The PDK used here is IHP SG13G2 with a modified .lib file: the timing, capacitance and power values were changed, while the .lef, .gds and wire RC files are unchanged. All results below are for the modified .lib, and differ from what the original PDK gives.

### src/rtl/clk_mon_pkg.sv
// Shared types and default parameters for the divided-clock monitor.
package clk_mon_pkg;

   typedef enum logic [1:0] {
      IDLE   = 2'd0,
      MEAS   = 2'd1,
      LOCKED = 2'd2
   } mon_state_t;

   localparam int unsigned CNT_W_DEF      = 16;
   localparam int unsigned EXP_PERIOD_DEF = 64;
   localparam int unsigned TOL_DEF        = 1;
   localparam int unsigned LOCK_COUNT_DEF = 4;

endpackage

### src/rtl/sync_edge.sv
// Two-flop synchroniser for an asynchronous input plus rise/fall pulse decode.
module sync_edge (
   input  logic clk,
   input  logic rst_n,
   input  logic d,
   output logic level,
   output logic rise,
   output logic fall
);

   logic sync1_q, sync2_q, prev_q;
   logic sync1_d, sync2_d, prev_d;

   // Shift the input through the synchroniser and keep the previous level.
   always_comb begin
      sync1_d = d;
      sync2_d = sync1_q;
      prev_d  = sync2_q;
   end

   // Synchroniser and previous-value flops.
   always_ff @(posedge clk or negedge rst_n) begin
      if (!rst_n) begin
         sync1_q <= 1'b0;
         sync2_q <= 1'b0;
         prev_q  <= 1'b0;
      end else begin
         sync1_q <= sync1_d;
         sync2_q <= sync2_d;
         prev_q  <= prev_d;
      end
   end

   assign level = sync2_q;
   assign rise  = sync2_q & ~prev_q;
   assign fall  = ~sync2_q & prev_q;

endmodule

### src/rtl/clk_div_monitor.sv
// Measures period/high time of a slow asynchronous clock and tracks lock to
// the expected division ratio.
module clk_div_monitor
   import clk_mon_pkg::*;
#(
   parameter int unsigned CNT_W      = CNT_W_DEF,
   parameter int unsigned EXP_PERIOD = EXP_PERIOD_DEF,
   parameter int unsigned TOL        = TOL_DEF,
   parameter int unsigned LOCK_COUNT = LOCK_COUNT_DEF
) (
   input  logic             clk,
   input  logic             rst_n,
   input  logic             sig_in,
   output logic [CNT_W-1:0] period,
   output logic [CNT_W-1:0] high_time,
   output logic             period_valid,
   output logic             locked,
   output logic             err_pulse,
   output logic             timeout
);

   localparam int unsigned     MCNT_W   = $clog2(LOCK_COUNT + 1);
   localparam int unsigned     LO_BOUND = (EXP_PERIOD > TOL) ? (EXP_PERIOD - TOL) : 0;
   localparam int unsigned     HI_BOUND = EXP_PERIOD + TOL;
   localparam logic [CNT_W-1:0] CNT_MAX = '1;

   logic level, rise, fall;

   logic [CNT_W-1:0]  pcnt_q, pcnt_d;
   logic [CNT_W-1:0]  hcnt_q, hcnt_d;
   logic [CNT_W-1:0]  high_hold_q, high_hold_d;
   logic [CNT_W-1:0]  period_q, period_d;
   logic [CNT_W-1:0]  high_time_q, high_time_d;
   logic [MCNT_W-1:0] mcnt_q, mcnt_d;
   mon_state_t        state_q, state_d;
   logic              period_valid_q, period_valid_d;
   logic              locked_q, locked_d;
   logic              err_pulse_q, err_pulse_d;
   logic              timeout_q, timeout_d;
   logic              in_tol_c;
   logic              sat_c;

   sync_edge u_sync_edge (
      .clk   (clk),
      .rst_n (rst_n),
      .d     (sig_in),
      .level (level),
      .rise  (rise),
      .fall  (fall)
   );

   // Bounds are widened to 32 bits so a lower bound clamped at 0 cannot underflow.
   assign in_tol_c = (32'(pcnt_q) >= LO_BOUND) && (32'(pcnt_q) <= HI_BOUND);
   assign sat_c    = (pcnt_q == CNT_MAX);

   // Period and high-phase counters; both saturate instead of wrapping.
   always_comb begin
      pcnt_d      = pcnt_q;
      hcnt_d      = hcnt_q;
      high_hold_d = high_hold_q;
      if (rise) begin
         pcnt_d = CNT_W'(1);
      end else if (!sat_c) begin
         pcnt_d = pcnt_q + CNT_W'(1);
      end
      if (rise) begin
         hcnt_d = CNT_W'(1);
      end else if (level && (hcnt_q != CNT_MAX)) begin
         hcnt_d = hcnt_q + CNT_W'(1);
      end
      if (fall) begin
         high_hold_d = hcnt_q;
      end
   end

   // Lock FSM and status outputs; a rise always beats counter saturation.
   always_comb begin
      state_d        = state_q;
      mcnt_d         = mcnt_q;
      period_d       = period_q;
      high_time_d    = high_time_q;
      period_valid_d = 1'b0;
      err_pulse_d    = 1'b0;
      locked_d       = locked_q;
      timeout_d      = timeout_q;
      if (rise) begin
         timeout_d = 1'b0;
         case (state_q)
            IDLE: begin
               state_d  = MEAS;
               mcnt_d   = '0;
               locked_d = 1'b0;
            end
            MEAS, LOCKED: begin
               period_d       = pcnt_q;
               high_time_d    = high_hold_q;
               period_valid_d = 1'b1;
               if (!in_tol_c) begin
                  err_pulse_d = 1'b1;
                  mcnt_d      = '0;
                  state_d     = MEAS;
                  locked_d    = 1'b0;
               end else if (state_q == MEAS) begin
                  if ((mcnt_q + MCNT_W'(1)) == MCNT_W'(LOCK_COUNT)) begin
                     state_d  = LOCKED;
                     locked_d = 1'b1;
                     mcnt_d   = MCNT_W'(LOCK_COUNT);
                  end else begin
                     mcnt_d = mcnt_q + MCNT_W'(1);
                  end
               end
            end
            default: begin
               state_d = IDLE;
            end
         endcase
      end else if (sat_c) begin
         timeout_d = 1'b1;
         locked_d  = 1'b0;
         state_d   = IDLE;
         mcnt_d    = '0;
      end
   end

   // FSM state register.
   always_ff @(posedge clk or negedge rst_n) begin
      if (!rst_n) begin
         state_q <= IDLE;
         mcnt_q  <= '0;
      end else begin
         state_q <= state_d;
         mcnt_q  <= mcnt_d;
      end
   end

   // Counter and output registers.
   always_ff @(posedge clk or negedge rst_n) begin
      if (!rst_n) begin
         pcnt_q         <= '0;
         hcnt_q         <= '0;
         high_hold_q    <= '0;
         period_q       <= '0;
         high_time_q    <= '0;
         period_valid_q <= 1'b0;
         locked_q       <= 1'b0;
         err_pulse_q    <= 1'b0;
         timeout_q      <= 1'b0;
      end else begin
         pcnt_q         <= pcnt_d;
         hcnt_q         <= hcnt_d;
         high_hold_q    <= high_hold_d;
         period_q       <= period_d;
         high_time_q    <= high_time_d;
         period_valid_q <= period_valid_d;
         locked_q       <= locked_d;
         err_pulse_q    <= err_pulse_d;
         timeout_q      <= timeout_d;
      end
   end

   assign period       = period_q;
   assign high_time    = high_time_q;
   assign period_valid = period_valid_q;
   assign locked       = locked_q;
   assign err_pulse    = err_pulse_q;
   assign timeout      = timeout_q;

endmodule

### config.mk
export PLATFORM = ihp-sg13g2
export DESIGN_NAME = clk_div_monitor
export DESIGN_NICKNAME = d
export VERILOG_FILES = /design/src/rtl/clk_mon_pkg.sv /design/src/rtl/sync_edge.sv /design/src/rtl/clk_div_monitor.sv
export SDC_FILE = /design/constraint.sdc
export NUM_CORES = 1
export LEC_CHECK = 0
export BUFFER_PORTS_ARGS = -buffer_cell sg13g2_buf_1
export CAP_MARGIN = 20
export CORE_MARGIN = 25
export CORE_UTILIZATION = 40
export CTS_CLUSTER_SIZE = 7
export DETAILED_ROUTE_END_ITERATION = 12
export LIB_FILES = /design/modified/sg13g2_stdcell_typ_1p20V_25C.lib
export PLACE_DENSITY = 0.63
export SYNTH_ARGS = -nofsm -noshare
export SYNTH_HDL_FRONTEND = slang
export SYNTH_SLANG_ARGS = --single-unit
export TNS_END_PERCENT = 10
### constraint.sdc
create_clock -name clk -period 2.08 [get_ports clk]
set_input_delay 0.312 -clock clk [delete_from_list [all_inputs] [get_ports clk]]
set_output_delay 0.312 -clock clk [all_outputs]
set_load 0.005 [all_outputs]
### ihp-sg13g2_excerpts/config.mk
# Some lines of ihp-sg13g2/config.mk
# A value set with ?= is a default, which the design's own settings replace.
export DONT_USE_CELLS += \
sg13g2_lgcp_1 \
sg13g2_sighold \
sg13g2_slgcp_1 \
sg13g2_dfrbp_2
export MIN_ROUTING_LAYER    ?= Metal2
export MAX_ROUTING_LAYER    ?= Metal5
### ihp-sg13g2_excerpts/tech.lef
# Some lines of ihp-sg13g2/lef/sg13g2_tech.lef
LAYER Metal2
  TYPE ROUTING ;
  DIRECTION VERTICAL ;
  PITCH 0.48 ;
  WIDTH 0.20 ;
END Metal2
LAYER Metal3
  TYPE ROUTING ;
  DIRECTION HORIZONTAL ;
  PITCH 0.42 ;
  WIDTH 0.20 ;
END Metal3
LAYER Metal4
  TYPE ROUTING ;
  DIRECTION VERTICAL ;
  PITCH 0.48 ;
  WIDTH 0.20 ;
END Metal4
LAYER Metal5
  TYPE ROUTING ;
  DIRECTION HORIZONTAL ;
  PITCH 0.42 ;
  WIDTH 0.20 ;
END Metal5
# Some lines of ihp-sg13g2/lef/sg13g2_stdcell.lef
SITE CoreSite
  CLASS CORE ;
  SIZE 0.48 BY 3.78 ;
END CoreSite
### ihp-sg13g2_excerpts/setRC.tcl
# Some lines of ihp-sg13g2/setRC.tcl
# kohm/um and pF/um, for estimates until the routed wires are extracted.
set_layer_rc -layer Metal2 -resistance 2.53519E-03 -capacitance 1.69121E-04
set_layer_rc -layer Metal3 -resistance 1.54329E-03 -capacitance 1.82832E-04
set_layer_rc -layer Metal4 -resistance 6.31424E-04 -capacitance 1.66454E-04
set_layer_rc -layer Metal5 -resistance 6.84051E-04 -capacitance 8.57431E-05
set_wire_rc -signal -resistance 2.07259E-03 -capacitance 1.73072E-04
set_wire_rc -clock -resistance 2.48603E-03 -capacitance 1.44812E-04
### ihp-sg13g2_excerpts/modified/cells.lib
/* Modified .lib (not the original IHP SG13G2 values) */
/* An excerpt, not the whole library; the values are the modified ones that the flow read. Cells:
   for some kinds of gate, the type with the most instances after synthesis of the first run. Some
   cells of the worst setup path after synthesis of the first run are included. Delay tables are
   given for some arcs of that path, cut to the rows and columns near its slews and loads. Where
   several tables fit an arc's edges, the slowest sets its delay; tables that set no delay on this
   path are left out. Further tables are examples, with their first few index points only.
   Everything else is left out. */
/* /design/modified/sg13g2_stdcell_typ_1p20V_25C.lib (modified) */
library (sg13g2_stdcell_typ_1p20V_25C) {
  delay_model : table_lookup;
  capacitive_load_unit (1,pf);
  leakage_power_unit : "1pW";
  time_unit : "1ns";
  voltage_unit : "1V";
  nom_voltage : 1.2;
  power_lut_template (POWER_7x7ds1) {
    variable_1 : input_transition_time;
    variable_2 : total_output_net_capacitance;
  }
  lu_table_template (TIMING_DELAY_7x7ds1) {
    variable_1 : input_net_transition;
    variable_2 : total_output_net_capacitance;
  }
  power_lut_template (passive_POWER_7x1ds1) {
    variable_1 : input_transition_time;
  }
  cell (sg13g2_a21oi_1) {
    area : 9.072;
    cell_leakage_power : 116.767;
    pin (Y) {
      direction : "output";
      function : "!((A1*A2)+B1)";
      internal_power () {
        related_pin : "B1";
        rise_power (POWER_7x7ds1) {
          index_1 ("0.0186, 0.0966, 0.174");
          index_2 ("0.001, 0.0234");
          values ( \
            "0.00268983, 0.00322651", \
            "0.00261853, 0.00292801", \
            "0.00280324, 0.0028362" \
          );
        }
      }
    }
    pin (A1) {
      direction : "input";
      capacitance : 0.00403865;
    }
    pin (A2) {
      direction : "input";
      capacitance : 0.00408632;
    }
    pin (B1) {
      direction : "input";
      capacitance : 0.00385691;
    }
  }
  cell (sg13g2_a221oi_1) {
    area : 14.5152;
    pin (Y) {
      direction : "output";
      function : "!((A1*A2)+(B1*B2)+C1)";
      timing () {
        related_pin : "A2";
        timing_sense : negative_unate;
        timing_type : combinational;
        when : "(A1 * B1 * !B2 * !C1)";
        cell_rise (TIMING_DELAY_7x7ds1) {
          index_1 ("0.0186, 0.0966");
          index_2 ("0.001, 0.0234, 0.039");
          values ( \
            "0.187421, 0.502881, 0.719704", \
            "0.235243, 0.552689, 0.769839" \
          );
        }
      }
    }
    pin (A1) {
      direction : "input";
      capacitance : 0.00397518;
    }
    pin (A2) {
      direction : "input";
      capacitance : 0.00402331;
    }
    pin (B1) {
      direction : "input";
      capacitance : 0.00391887;
    }
    pin (B2) {
      direction : "input";
      capacitance : 0.00404759;
    }
    pin (C1) {
      direction : "input";
      capacitance : 0.00382691;
    }
  }
  cell (sg13g2_and2_1) {
    area : 9.072;
    cell_leakage_power : 163.756;
    pin (X) {
      direction : "output";
      function : "(A*B)";
    }
    pin (A) {
      direction : "input";
      capacitance : 0.00343246;
    }
    pin (B) {
      direction : "input";
      capacitance : 0.00342376;
    }
  }
  cell (sg13g2_and4_2) {
    area : 16.3296;
    pin (X) {
      direction : "output";
      function : "(A*B*C*D)";
      timing () {
        related_pin : "C";
        timing_sense : positive_unate;
        timing_type : combinational;
        cell_rise (TIMING_DELAY_7x7ds1) {
          index_1 ("0.0186, 0.0966, 0.174");
          index_2 ("0.001, 0.0468, 0.078");
          values ( \
            "0.242871, 0.388959, 0.459567", \
            "0.285792, 0.432958, 0.503912", \
            "0.320466, 0.469333, 0.539879" \
          );
        }
      }
    }
    pin (A) {
      direction : "input";
      capacitance : 0.00320445;
    }
    pin (B) {
      direction : "input";
      capacitance : 0.00336498;
    }
    pin (C) {
      direction : "input";
      capacitance : 0.00336203;
    }
    pin (D) {
      direction : "input";
      capacitance : 0.00337109;
    }
  }
  cell (sg13g2_buf_2) {
    area : 9.072;
    cell_leakage_power : 275.948;
    pin (X) {
      direction : "output";
      function : "A";
      timing () {
        related_pin : "A";
        timing_sense : positive_unate;
        timing_type : combinational;
        cell_rise (TIMING_DELAY_7x7ds1) {
          index_1 ("0.0186, 0.0966, 0.174");
          index_2 ("0.001, 0.0468, 0.078");
          values ( \
            "0.0846631, 0.190565, 0.25665", \
            "0.141198, 0.248732, 0.314744", \
            "0.177777, 0.287548, 0.353662" \
          );
        }
      }
    }
    pin (A) {
      direction : "input";
      capacitance : 0.0031693;
    }
  }
  cell (sg13g2_dfrbpq_1) {
    area : 48.9888;
    cell_leakage_power : 903.613;
    pin (Q) {
      direction : "output";
      function : "IQ";
      timing () {
        related_pin : "CLK";
        timing_sense : non_unate;
        timing_type : rising_edge;
        cell_rise (TIMING_DELAY_7x7ds1) {
          index_1 ("0.0186, 0.0966");
          index_2 ("0.001, 0.0234, 0.039");
          values ( \
            "0.137555, 0.194969, 0.233087", \
            "0.170617, 0.228538, 0.266758" \
          );
        }
      }
    }
    pin (CLK) {
      direction : "input";
      capacitance : 0.00379446;
      internal_power () {
        rise_power (passive_POWER_7x1ds1) {
          index_1 ("0.0186, 0.0966");
          values ( \
            "0.0104945, 0.0101275" \
          );
        }
      }
    }
    pin (D) {
      direction : "input";
      capacitance : 0.00194488;
    }
    pin (RESET_B) {
      direction : "input";
      capacitance : 0.00696872;
    }
    ff (IQ,IQN) {
      clear : "RESET_B'";
      clocked_on : "CLK";
      next_state : "D";
    }
  }
  cell (sg13g2_inv_1) {
    area : 5.4432;
    cell_leakage_power : 86.9444;
    pin (Y) {
      direction : "output";
      function : "!(A)";
      timing () {
        related_pin : "A";
        timing_sense : negative_unate;
        timing_type : combinational;
        cell_rise (TIMING_DELAY_7x7ds1) {
          index_1 ("0.0186, 0.0966");
          index_2 ("0.001, 0.0234");
          values ( \
            "0.0304358, 0.125647", \
            "0.0589534, 0.188521" \
          );
        }
      }
    }
    pin (A) {
      direction : "input";
      capacitance : 0.00326889;
    }
  }
  cell (sg13g2_mux2_1) {
    area : 18.144;
    cell_leakage_power : 349.801;
    pin (X) {
      direction : "output";
      function : "(!S*A0)+(S*A1)";
      timing () {
        related_pin : "A0";
        timing_sense : positive_unate;
        timing_type : combinational;
        cell_rise (TIMING_DELAY_7x7ds1) {
          index_1 ("0.0186, 0.0966");
          index_2 ("0.001, 0.0234, 0.039");
          values ( \
            "0.122087, 0.231219, 0.299815", \
            "0.176967, 0.286613, 0.355359" \
          );
        }
      }
      internal_power () {
        related_pin : "S";
        rise_power (POWER_7x7ds1) {
          index_1 ("0.0186, 0.0966, 0.174");
          index_2 ("0.001, 0.0234, 0.039");
          values ( \
            "0.0135244, 0.0140915, 0.0141325", \
            "0.0133883, 0.0139266, 0.0140136", \
            "0.0133418, 0.0137746, 0.0138664" \
          );
        }
      }
    }
    pin (A0) {
      direction : "input";
      capacitance : 0.00289177;
    }
    pin (A1) {
      direction : "input";
      capacitance : 0.00299999;
    }
    pin (S) {
      direction : "input";
      capacitance : 0.00525232;
    }
  }
  cell (sg13g2_nand2_1) {
    area : 7.2576;
    cell_leakage_power : 94.2449;
    pin (Y) {
      direction : "output";
      function : "!(A*B)";
      timing () {
        related_pin : "B";
        timing_sense : negative_unate;
        timing_type : combinational;
        cell_fall (TIMING_DELAY_7x7ds1) {
          index_1 ("0.174, 0.3294, 0.6408");
          index_2 ("0.001, 0.0234");
          values ( \
            "0.0650947, 0.172796", \
            "0.0812531, 0.217876", \
            "0.102718, 0.28802" \
          );
        }
      }
    }
    pin (A) {
      direction : "input";
      capacitance : 0.00392486;
    }
    pin (B) {
      direction : "input";
      capacitance : 0.00405024;
    }
  }
  cell (sg13g2_nor2_1) {
    area : 7.2576;
    cell_leakage_power : 74.6312;
    pin (Y) {
      direction : "output";
      function : "!(A+B)";
    }
    pin (A) {
      direction : "input";
      capacitance : 0.00297987;
    }
    pin (B) {
      direction : "input";
      capacitance : 0.00286068;
    }
  }
  cell (sg13g2_nor4_2) {
    area : 21.7728;
    pin (Y) {
      direction : "output";
      function : "!(A+B+C+D)";
      timing () {
        related_pin : "C";
        timing_sense : negative_unate;
        timing_type : combinational;
        cell_rise (TIMING_DELAY_7x7ds1) {
          index_1 ("0.174, 0.3294");
          index_2 ("0.001, 0.0468");
          values ( \
            "0.216282, 0.687913", \
            "0.253947, 0.769116" \
          );
        }
      }
    }
    pin (A) {
      direction : "input";
      capacitance : 0.0056437;
    }
    pin (B) {
      direction : "input";
      capacitance : 0.00560282;
    }
    pin (C) {
      direction : "input";
      capacitance : 0.00555862;
    }
    pin (D) {
      direction : "input";
      capacitance : 0.00542329;
    }
  }
  cell (sg13g2_o21ai_1) {
    area : 9.072;
    cell_leakage_power : 129.173;
    pin (Y) {
      direction : "output";
      function : "!((A1+A2)*B1)";
      timing () {
        related_pin : "A1";
        timing_sense : negative_unate;
        timing_type : combinational;
        cell_rise (TIMING_DELAY_7x7ds1) {
          index_1 ("0.0186, 0.0966");
          index_2 ("0.001, 0.0234, 0.039");
          values ( \
            "0.0581521, 0.194555, 0.287956", \
            "0.082953, 0.222748, 0.316395" \
          );
        }
      }
    }
    pin (A1) {
      direction : "input";
      capacitance : 0.00387728;
    }
    pin (A2) {
      direction : "input";
      capacitance : 0.00384169;
    }
    pin (B1) {
      direction : "input";
      capacitance : 0.00369107;
    }
  }
  cell (sg13g2_or2_1) {
    area : 9.072;
    cell_leakage_power : 135.576;
    pin (X) {
      direction : "output";
      function : "(A+B)";
      timing () {
        related_pin : "B";
        timing_sense : positive_unate;
        timing_type : combinational;
        cell_fall (TIMING_DELAY_7x7ds1) {
          index_1 ("0.0186, 0.0966, 0.174");
          index_2 ("0.001, 0.0234");
          values ( \
            "0.10408, 0.182462", \
            "0.142752, 0.222181", \
            "0.17018, 0.251443" \
          );
        }
      }
    }
    pin (A) {
      direction : "input";
      capacitance : 0.00232062;
    }
    pin (B) {
      direction : "input";
      capacitance : 0.00215929;
    }
  }
  cell (sg13g2_xor2_1) {
    area : 14.5152;
    cell_leakage_power : 201.451;
    pin (X) {
      direction : "output";
      function : "(A^B)";
      timing () {
        related_pin : "A";
        timing_sense : non_unate;
        timing_type : combinational;
        cell_rise (TIMING_DELAY_7x7ds1) {
          index_1 ("0.0186, 0.0966, 0.174");
          index_2 ("0.001, 0.0234, 0.039");
          values ( \
            "0.0704714, 0.2288, 0.33724", \
            "0.104808, 0.26852, 0.377312", \
            "0.12582, 0.301956, 0.411659" \
          );
        }
      }
    }
    pin (A) {
      direction : "input";
      capacitance : 0.00591763;
    }
    pin (B) {
      direction : "input";
      capacitance : 0.00528968;
    }
  }
}
(results with the modified .lib)
After elaboration in Yosys (flattened, before gate mapping)
Cells that the tools add are included.
{"block": "op_classes", "bitwise_logic": 4, "n_mux": 29, "n_addsub": 3, "reduce_logical": 10, "n_lt_le_gt_ge": 2, "eq_ne": 9}
{"op": "$mux W16", "count": 4}
{"op": "$add A16 B1 Y16 const B", "count": 2}
{"op": "$eq A16 B16 Y1 const B", "count": 1}
{"op": "$ge A16 B6 Y1 const B", "count": 1}
{"op": "$le A16 B7 Y1 const B", "count": 1}
{"op": "$ne A16 B16 Y1 const B", "count": 1}
{"op": "$mux W3", "count": 5}
{"op": "$mux W1", "count": 12}
{"op": "$mux W2", "count": 5}
{"op": "$ne A4 B4 Y1 const B", "count": 2}
{"op": "$pmux W3 S2", "count": 1}
{"op": "$reduce_and A3 Y1", "count": 2}
{"op": "$pmux W2 S2", "count": 1}
{"op": "$reduce_and A4 Y1", "count": 1}
{"op": "$reduce_bool A2 Y1", "count": 2}
{"op": "$add A3 B1 Y3 const B", "count": 1}
{"op": "$eq A3 B3 Y1 const B", "count": 1}
{"op": "$ne A3 B1 Y1 const B", "count": 1}
{"op": "$and A1 B1 Y1", "count": 2}
{"op": "$eq A2 B1 Y1 const B", "count": 1}
{"op": "$eq A2 B2 Y1 const B", "count": 1}
{"op": "$logic_and A1 B1 Y1", "count": 2}
{"op": "$logic_not A2 Y1", "count": 1}
{"op": "$ne A2 B2 Y1 const B", "count": 1}
{"op": "4 further kinds", "count": 5}
{"block": "totals", "register_bits": 92, "output_inout_bits": 36, "word_cells": 71, "inputBits": 3}

Longest topological paths before layout
Gate-level depths: netlist of the first run.
{"block": "depth", "word_depth": 7, "ltp_mapped": 9, "mapped_depth_nobuf": 6}

Hierarchy
Synthesis of the first run repeated with hierarchy kept, for this count alone.
{"block": "unflattened", "hier_cells": 329, "hier_area_um2": 7145.1}
{"module": "clk_div_monitor", "seq_area_each_um2": 4360.0, "area_per_inst_um2": 6980.0, "cells_each": 324, "instances": 1}
{"module": "sync_edge", "seq_area_each_um2": 147.0, "area_per_inst_um2": 165.1, "cells_each": 5, "instances": 1}

Worst setup path before layout of the first run
OpenSTA, ideal clock, no wires.
{"block": "synth_path", "path_kind": "flip-flop to flip-flop", "startpoint": "register hcnt_q[2]", "endpoint": "register hcnt_q[13]", "path_buffers": 0, "slack_ns": 0.300, "arrival_ns": 1.640, "setup_ns": 0.140, "path_stages_with_launch": 7, "synth_period_minus_slack_ns": 1.780, "path_cell_list": "dfrbpq_1 -> and4_2 -> nand4_1 -> nor4_2 -> nand2_1 -> or2_1 -> a221oi_1"}
{"block": "synth_via", "elab_chain_len": 3, "elab_cells_between_ends": 6, "cone_classes": "add/sub: 1; eq/ne: 1; mux: 2; reduce/logical: 2"}
{"element": "from (decl)", "line_no": "clk_div_monitor.sv:30", "source": "logic [CNT_W-1:0] hcnt_q, hcnt_d;"}
{"element": "from (signal assigned)", "line_no": "clk_div_monitor.sv:150", "source": "hcnt_q <= hcnt_d;"}
{"element": "$add A16 B1 Y16 / $ne A16 B16 Y1 (equally long branches)", "line_no": "clk_div_monitor.sv:69, clk_div_monitor.sv:68"}
{"element": "$mux W16 / $logic_and A1 B1 Y1 (equally long branches)", "line_no": "clk_div_monitor.sv:68", "source": "end else if (level && (hcnt_q != CNT_MAX)) begin"}
{"element": "$mux W16 / $reduce_bool A2 Y1 (equally long branches)"}
Several ways; a longest one is shown, not always the timed one. The select of a mux whose other input is x is not followed.
A chain may end at the register's enable or synchronous reset.

Worst setup path in the final report of the first run
{"block": "layout_path", "startpoint": "register hcnt_q[3]", "endpoint": "register hcnt_q[13]"}
Same word-level chain as after synthesis.

Cells and area after synthesis of the first run, for the excerpt's cell types
{"cell_type": "dfrbpq_1", "count": 92, "area_um2": 4507.0}
{"cell_type": "mux2_1", "count": 44, "area_um2": 798.3}
{"cell_type": "nand2_1", "count": 30, "area_um2": 217.7}
{"cell_type": "a21oi_1", "count": 25, "area_um2": 226.8}
{"cell_type": "o21ai_1", "count": 19, "area_um2": 172.4}
{"cell_type": "nor2_1", "count": 18, "area_um2": 130.6}
{"cell_type": "inv_1", "count": 16, "area_um2": 87.1}
{"cell_type": "and2_1", "count": 12, "area_um2": 108.9}
{"cell_type": "xor2_1", "count": 7, "area_um2": 101.6}
{"cell_type": "buf_2", "count": 7, "area_um2": 63.5}
{"cell_type": "a221oi_1", "count": 3, "area_um2": 43.5}
{"cell_type": "or2_1", "count": 3, "area_um2": 27.2}
{"cell_type": "nor4_2", "count": 2, "area_um2": 43.5}
{"cell_type": "and4_2", "count": 2, "area_um2": 32.7}
{"cell_type": "types not in the excerpt (16)", "count": 74, "area_um2": 780.0}
{"cell_type": "all cells", "count": 354, "area_um2": 7340.8}

Slew, load and delay along the worst setup path after synthesis of the first run
OpenSTA, ideal clock, no wires.
{"block": "synth_path_start", "path_kind": "flip-flop to flip-flop", "launch_clock_arrival_ns": 0.0000}
{"cell_type": "dfrbpq_1", "pins": "CLK->Q", "edges": "rise->rise", "input_transition_ns": 0.0000, "load_cap_pF": 0.0218, "arc_delay_ns": 0.1828}
{"cell_type": "and4_2", "pins": "C->X", "edges": "rise->rise", "input_transition_ns": 0.0853, "load_cap_pF": 0.0222, "arc_delay_ns": 0.3477}
{"cell_type": "nand4_1", "pins": "C->Y", "edges": "rise->fall", "input_transition_ns": 0.1180, "load_cap_pF": 0.0235, "arc_delay_ns": 0.2596}
{"cell_type": "nor4_2", "pins": "C->Y", "edges": "fall->rise", "input_transition_ns": 0.2523, "load_cap_pF": 0.0138, "arc_delay_ns": 0.3732}
{"cell_type": "nand2_1", "pins": "B->Y", "edges": "rise->fall", "input_transition_ns": 0.3256, "load_cap_pF": 0.0073, "arc_delay_ns": 0.1192}
{"cell_type": "or2_1", "pins": "B->X", "edges": "fall->fall", "input_transition_ns": 0.0800, "load_cap_pF": 0.0040, "arc_delay_ns": 0.1450}
{"cell_type": "a221oi_1", "pins": "A2->Y", "edges": "fall->rise", "input_transition_ns": 0.0385, "load_cap_pF": 0.0019, "arc_delay_ns": 0.2128}
{"block": "synth_capture", "arrival_ns": 1.6403, "required_time_ns": 1.9400, "slack_ns": 0.2997}

(results with the modified .lib)
==> results of run 1 <==
[cell families after synthesis]
logic type / after synthesis / synth area share [%]
buffers and inverters: 30 / 2.74
XOR/XNOR: 11 / 2.18
multiplexers: 44 / 10.9
flip-flops: 92 / 61.4
AND/OR/NAND/NOR: 120 / 15.2
AO/OA/AOI/OAI: 57 / 7.63
[report_power, final]
group | switching (uW) | internal, uW | total [uW]
Sequential | 87.8 | 2460 | 2550
Combinational | 170 | 236 | 406
Clock | 531 | 1020 | 1550
Total | 789 | 3720 | 4510
[per-stage QoR]
step                utilization (%)  setup slack (ps)  total power [uW]
CTS                            47.0              74.8              4550
global route                   47.2             -22.7              4670
finish                         47.2               143              4510
detailed placement             44.4               106              3010
global placement               44.4               167              2990
floorplan                         -               300              2820
[layer usage]
| metal | share of wire (%) | vias up | GRT usage (%) |
|---|---|---|---|
| Metal1 | - | 1496 | - |
| Metal2 | 56 | 1298 | 12.8 |
| Metal3 | 42 | 55 | 7.59 |
| Metal5 | 0 | - | 0 |
| Metal4 | 1.9 | 0 | 0.0132 |
[cell usage after synthesis]
cell type / n
dfrbpq_1: 92
mux2_1: 44
nand2_1: 30
a21oi_1: 25
o21ai_1: 19
nor2_1: 18
inv_1: 16
nand3_1: 14
and2_1: 12
nor3_1: 9
nand4_1: 8
buf_1: 7
buf_2: 7
xor2_1: 7
a22oi_1: 6
nand2b_1: 4
nand3b_1: 4
nor2b_1: 4
xnor2_1: 4
a21o_1: 3
a221oi_1: 3
and3_1: 3
and4_1: 3
or2_1: 3
and4_2: 2
nor4_1: 2
nor4_2: 2
a21oi_2: 1
nor3_2: 1
or4_1: 1
[state kept, by name, indices dropped and copies added, names as in the netlist, 2 cells and up]
signal	count
high_hold_q	16
high_time	16
pcnt_q	16
mcnt_q	3
hcnt_q	16
period	16
state_q	2
[worst max-delay path: cells and delay by family (launching register included)]
| kind | cells | cell delay, ps |
|---|---|---|
| AO/OA/AOI/OAI | 1 | 240 |
| flip-flops | 1 | 210 |
| AND/OR/NAND/NOR | 5 | 1340 |
[placed cells by master, fill, tap and decap left out, drive strengths merged, types with 3 or more instances in the layout]
master / n
nand4: 8
inv: 16
or2: 3
xnor2: 4
and2: 12
mux2: 44
nand2: 30
a21oi: 26
buf: 102
a22oi: 6
nor4: 4
xor2: 7
dfrbpq: 92
and4: 5
a221oi: 3
nor2: 18
a21o: 3
nor3: 10
nand3b: 4
nor2b: 4
nand2b: 4
nand3: 14
and3: 3
o21ai: 19
[area by class of cell]
class                           count  area [sq um]
Timing Repair Buffer               82           738
Inverter                           16          87.1
Multi-Input combinational cell    232          2630
Sequential cell                    92          4510
Clock buffer                       21           450
Fill cell                        1012          9430
[worst max-delay path by stage]
stage	from	end	cells after the start
after CTS	hcnt_q[2]	hcnt_q[13]	6
after floorplan	hcnt_q[2]	hcnt_q[13]	6
after global routing	hcnt_q[3]	hcnt_q[13]	6
after detailed placement	hcnt_q[2]	hcnt_q[13]	6
after global placement	hcnt_q[2]	hcnt_q[13]	6
final	hcnt_q[3]	hcnt_q[13]	6
[repair_timing]
item                       CTS  global route
hold buffers                 1             0
gates resized for setup      0             2
setup endpoints to repair    0            11
setup buffers                0             2
hold endpoints to repair     1             0
==> impl_metrics.yaml, run 1 <==
place:
  dp_hpwl_um: 8820
  io_buffers: 38
  dpl_cell_area_sq_mm: 0.00792
  dp_cells: 419
  gp_congestion: 0.483
yosys:
  synth_area_per_cell_sq_um: 20.7
  yosysTopAreaCell: "dfrbpq_1"
  ys_ff_latch: 92
  ys_seq_area_share_pct: 61.4
  synth.area.top_cells: "dfrbpq_1 (61%), mux2_1 (11%), a21oi_1 (3.1%)"
  syn_inst: 354
  synth_top_area_share_pct: 61.4
  netlist_area_sq_mm: 0.00734
  syn-num-nets: 357
  ys_types: 30
  yosys_warnings: 1
power_and_ir_drop:
  powerDensity_mw_per_mm2: 536
  peakVddDrop_v: 0.00629
  p_leak_uw: 0.692
cells_and_area:
  area_growth_pct: 14.6
  final_area_sq_mm: 0.00842
  n_antenna_cell: 0
  nNetsFinal: 444
  drive_above_1_share_pct: 9.93
  stdcell_count: 443
floorplanning:
  core_area_sq_mm: 0.0178
  io_pins: 39
  dieArea_sq_mm: 0.0344
  die_y_um: 185
  start_util_pct: 41.1
  std_cell_rows: 35
  chipWidth_um: 185
  nWellTaps: 0
hold_path:
  worstHoldEndpoint: "u_sync_edge.level"
  min_path_cells: 0
  hp-start: "u_sync_edge.sync1_q"
  hold_path_class: "reg2reg"
setup_path:
  required_ps: 2520
  path_max_fanout: 5
  worstPathCellList: "and4_2, nand4_1, nor4_2, nand2_1, or2_1, a221oi_1"
  arrival_ps: 2370
  reg2reg_slack_ps: 140
  critical_path.startpoint_type: "register"
  crit_path_end_kind: "register"
  cp_slowest_cell: "nor4_2"
  r2r_end: "hcnt_q[13]"
  crit_path_max_incr_delay_ps: 410
  rr_startpoint: "hcnt_q[3]"
  critPathKind: "reg2reg"
  r2r_cells: 6
clock_network:
  clk_pin_slew_ps: 70
  cts_buffers: 17
  root_buffer: "buf_4"
  cts.sinks: 92
  cts_tree: "done"
  clk_path_buf_depth: 2
  cts_max_level: 4
  insertion_delay_ps: 580
routing:
  dr_wl_metal4_um: 228
  wl_metal3_um: 5050
  post-route-drc-count: 0
  detail-route-antenna-nets: 0
  vias_per_cell: 6.43
  wl_um: 11900
  wl_metal2_um: 6640
  drt-initial-drc-count: 176
  routed-via-count: 2849
  drt_first_pass_iters: 4
  wl_per_cell_um: 26.9
timing:
  period_share_pct: 93.1
  setup_viol: 0
  fmax_ghz: 0.516
  rsz0062_at_grt: "yes"
  hold_viol_final: 0
  fin_worst_skew_ps: 4.58
  drv_fanout: 1
  tns_ps: 0
  finalMaxSlewViolations: 0
  period_needed_ps: 1940
  slew-limit-headroom_pct: 80.5
  whs_ps: 178
  worstMarginPinSlew_ps: 490
global_routing:
  grt_pass1_vias: 2957
  grt_max_degree: 17
  grt_util_all_layers_pct: 4.95
  grt_pass1_wl_um: 19400
  grt_antenna_before_repair: 0
  grt-ovfl-total: 0
outcome:
  violations: "fanout limit"
  run_status: "finished, violations left"
run:
  drv_cap: 0
Power figures use the tool's default switching activity.
==> run 2, diff against run 1 <==
Settings changed: CELL_PAD_IN_SITES_DETAIL_PLACEMENT from default to 0, CELL_PAD_IN_SITES_GLOBAL_PLACEMENT from default to 1, CORE_UTILIZATION 40 to 49, PLACE_DENSITY 0.63 to 0.92.
(results with the modified .lib)
==> impl_metrics.yaml, run 2 (synthesis results as in run 1) <==
setup_path:
  critPathKind: "reg2reg"
  path_max_fanout: 7
  critical_path.startpoint_type: "register"
  required_ps: 2550
  arrival_ps: 2410
  crit_path_end_kind: "register"
timing:
  drv_fanout: 1
  finalMaxSlewViolations: 0
  rsz0062_at_grt: "yes"
  period_needed_ps: 1930
  period_share_pct: 93.0
  fin_worst_skew_ps: 3.60
  whs_ps: 182
  fmax_ghz: 0.517
  slew-limit-headroom_pct: 82.5
  setup_viol: 0
  hold_viol_final: 0
  worstMarginPinSlew_ps: 440
  layout_setup_ws_ps: 146
hold_path:
  hold_path_class: "reg2reg"
place:
  dpl_cell_area_sq_mm: 0.00787
  gp_congestion: 0.465
  pre_cts_ws_ps: 38.7
  dp_cells: 417
  dp_hpwl_um: 8720
  io_buffers: 38
cells_and_area:
  n_antenna_cell: 0
  area_growth_pct: 14.0
  final_core_util_pct: 58.6
  stdcell_count: 443
  nNetsFinal: 444
  final_common_cell: "dfrbpq_1"
  drive_above_1_share_pct: 8.80
  final_area_sq_mm: 0.00837
  fillers: 728
  final_cell_mix: "dfrbpq_1 (92), buf_1 (69), mux2_1 (44)"
global_routing:
  grt_util_all_layers_pct: 5.66
  grt_max_degree: 17
  grt-ovfl-total: 0
  grt_pass1_vias: 2951
  grt_antenna_before_repair: 0
  grt_pass1_wl_um: 19000
routing:
  vias_per_cell: 6.43
  post-route-drc-count: 0
  detail-route-antenna-nets: 0
  drt-initial-drc-count: 158
  wl_per_cell_um: 26.3
  wl_um: 11700
  drt_first_pass_iters: 4
  routed-via-count: 2850
clock_network:
  cts.sinks: 92
  insertion_delay_ps: 590
  clk_pin_slew_ps: 70
  root_buffer: "buf_4"
  cts_buffers: 17
  cts_max_level: 4
  cts_tree: "done"
  clk_path_buf_depth: 2
floorplanning:
  die_y_um: 172
  nWellTaps: 0
  core_area_sq_mm: 0.0143
  dieArea_sq_mm: 0.0297
  start_util_pct: 51.4
  std_cell_rows: 31
  io_pins: 39
  chipWidth_um: 172
power_and_ir_drop:
  p_leak_uw: 0.470
  peakVddDrop_v: 0.00793
  powerDensity_mw_per_mm2: 536
outcome:
  violations: "fanout limit"
  run_status: "finished, violations left"
run:
  drv_cap: 0
## run 2: cell types whose count changed in the layout (fill, tap and decap cells not counted)
cell and delta:
buf_2 -1, buf_1 +5, buf_8 -2, buf_4 -2
## run 2: metal layers
layer	routed length, um	GRT usage, %
Metal2	6250	14.3
Metal3	5130	8.84
Metal4	276	0.0921
Metal5	0	0
## run 2: power breakdown
part / switching (uW) / internal, uW
registers: 93.7 / 2460
logic: 166 / 227
clock network: 511 / 1020
total: 771 / 3710
## run 2: final timing paths
kind	start	end	slack, ps	depth (start not counted)
setup / recovery	hcnt_q[2]	hcnt_q[0]	150	7
hold / removal	u_sync_edge.sync1_q	u_sync_edge.level	180	0
setup reg to reg	hcnt_q[2]	hcnt_q[0]	150	7
hold reg to reg	u_sync_edge.sync1_q	u_sync_edge.level	180	0
max in group asynchronous	rst_n	pcnt_q[6]	1300	4
min in group asynchronous	rst_n	state_q[1]	190	2
## run 2: cell type report
type | instances | area (sq um) | area share [%]
Multi-Input combinational cell | 232 | 2630 | 31.5
Clock buffer | 21 | 450 | 5.38
Sequential cell | 92 | 4510 | 53.9
Inverter | 16 | 87.1 | 1.04
Timing Repair Buffer | 82 | 689 | 8.24
## run 2: metrics by stage
step	power, uW	setup TNS, ps
after floorplan	2820	0
after global placement	2990	0
after detailed placement	3000	0
after CTS	4520	0
after global routing	4630	-20.2
final	4490	0
## run 2: repair_timing
| item | 4_1_cts | 5_1_grt |
|---|---|---|
| endpoints found under the setup margin | 0 | 7 |
| endpoints found under the hold margin | 1 | 0 |
| setup buffers | 0 | 4 |
| resized for setup | 0 | 1 |
| hold buffers | 1 | 0 |
## run 2: worst max-delay path, stage by stage, from the launching register on
cell      delay, ps
dfrbpq_1        230
and4_2          380
nand4_1         230
buf_1           180
o21ai_1         270
buf_1           290
nor3_1          110
a21oi_1         130
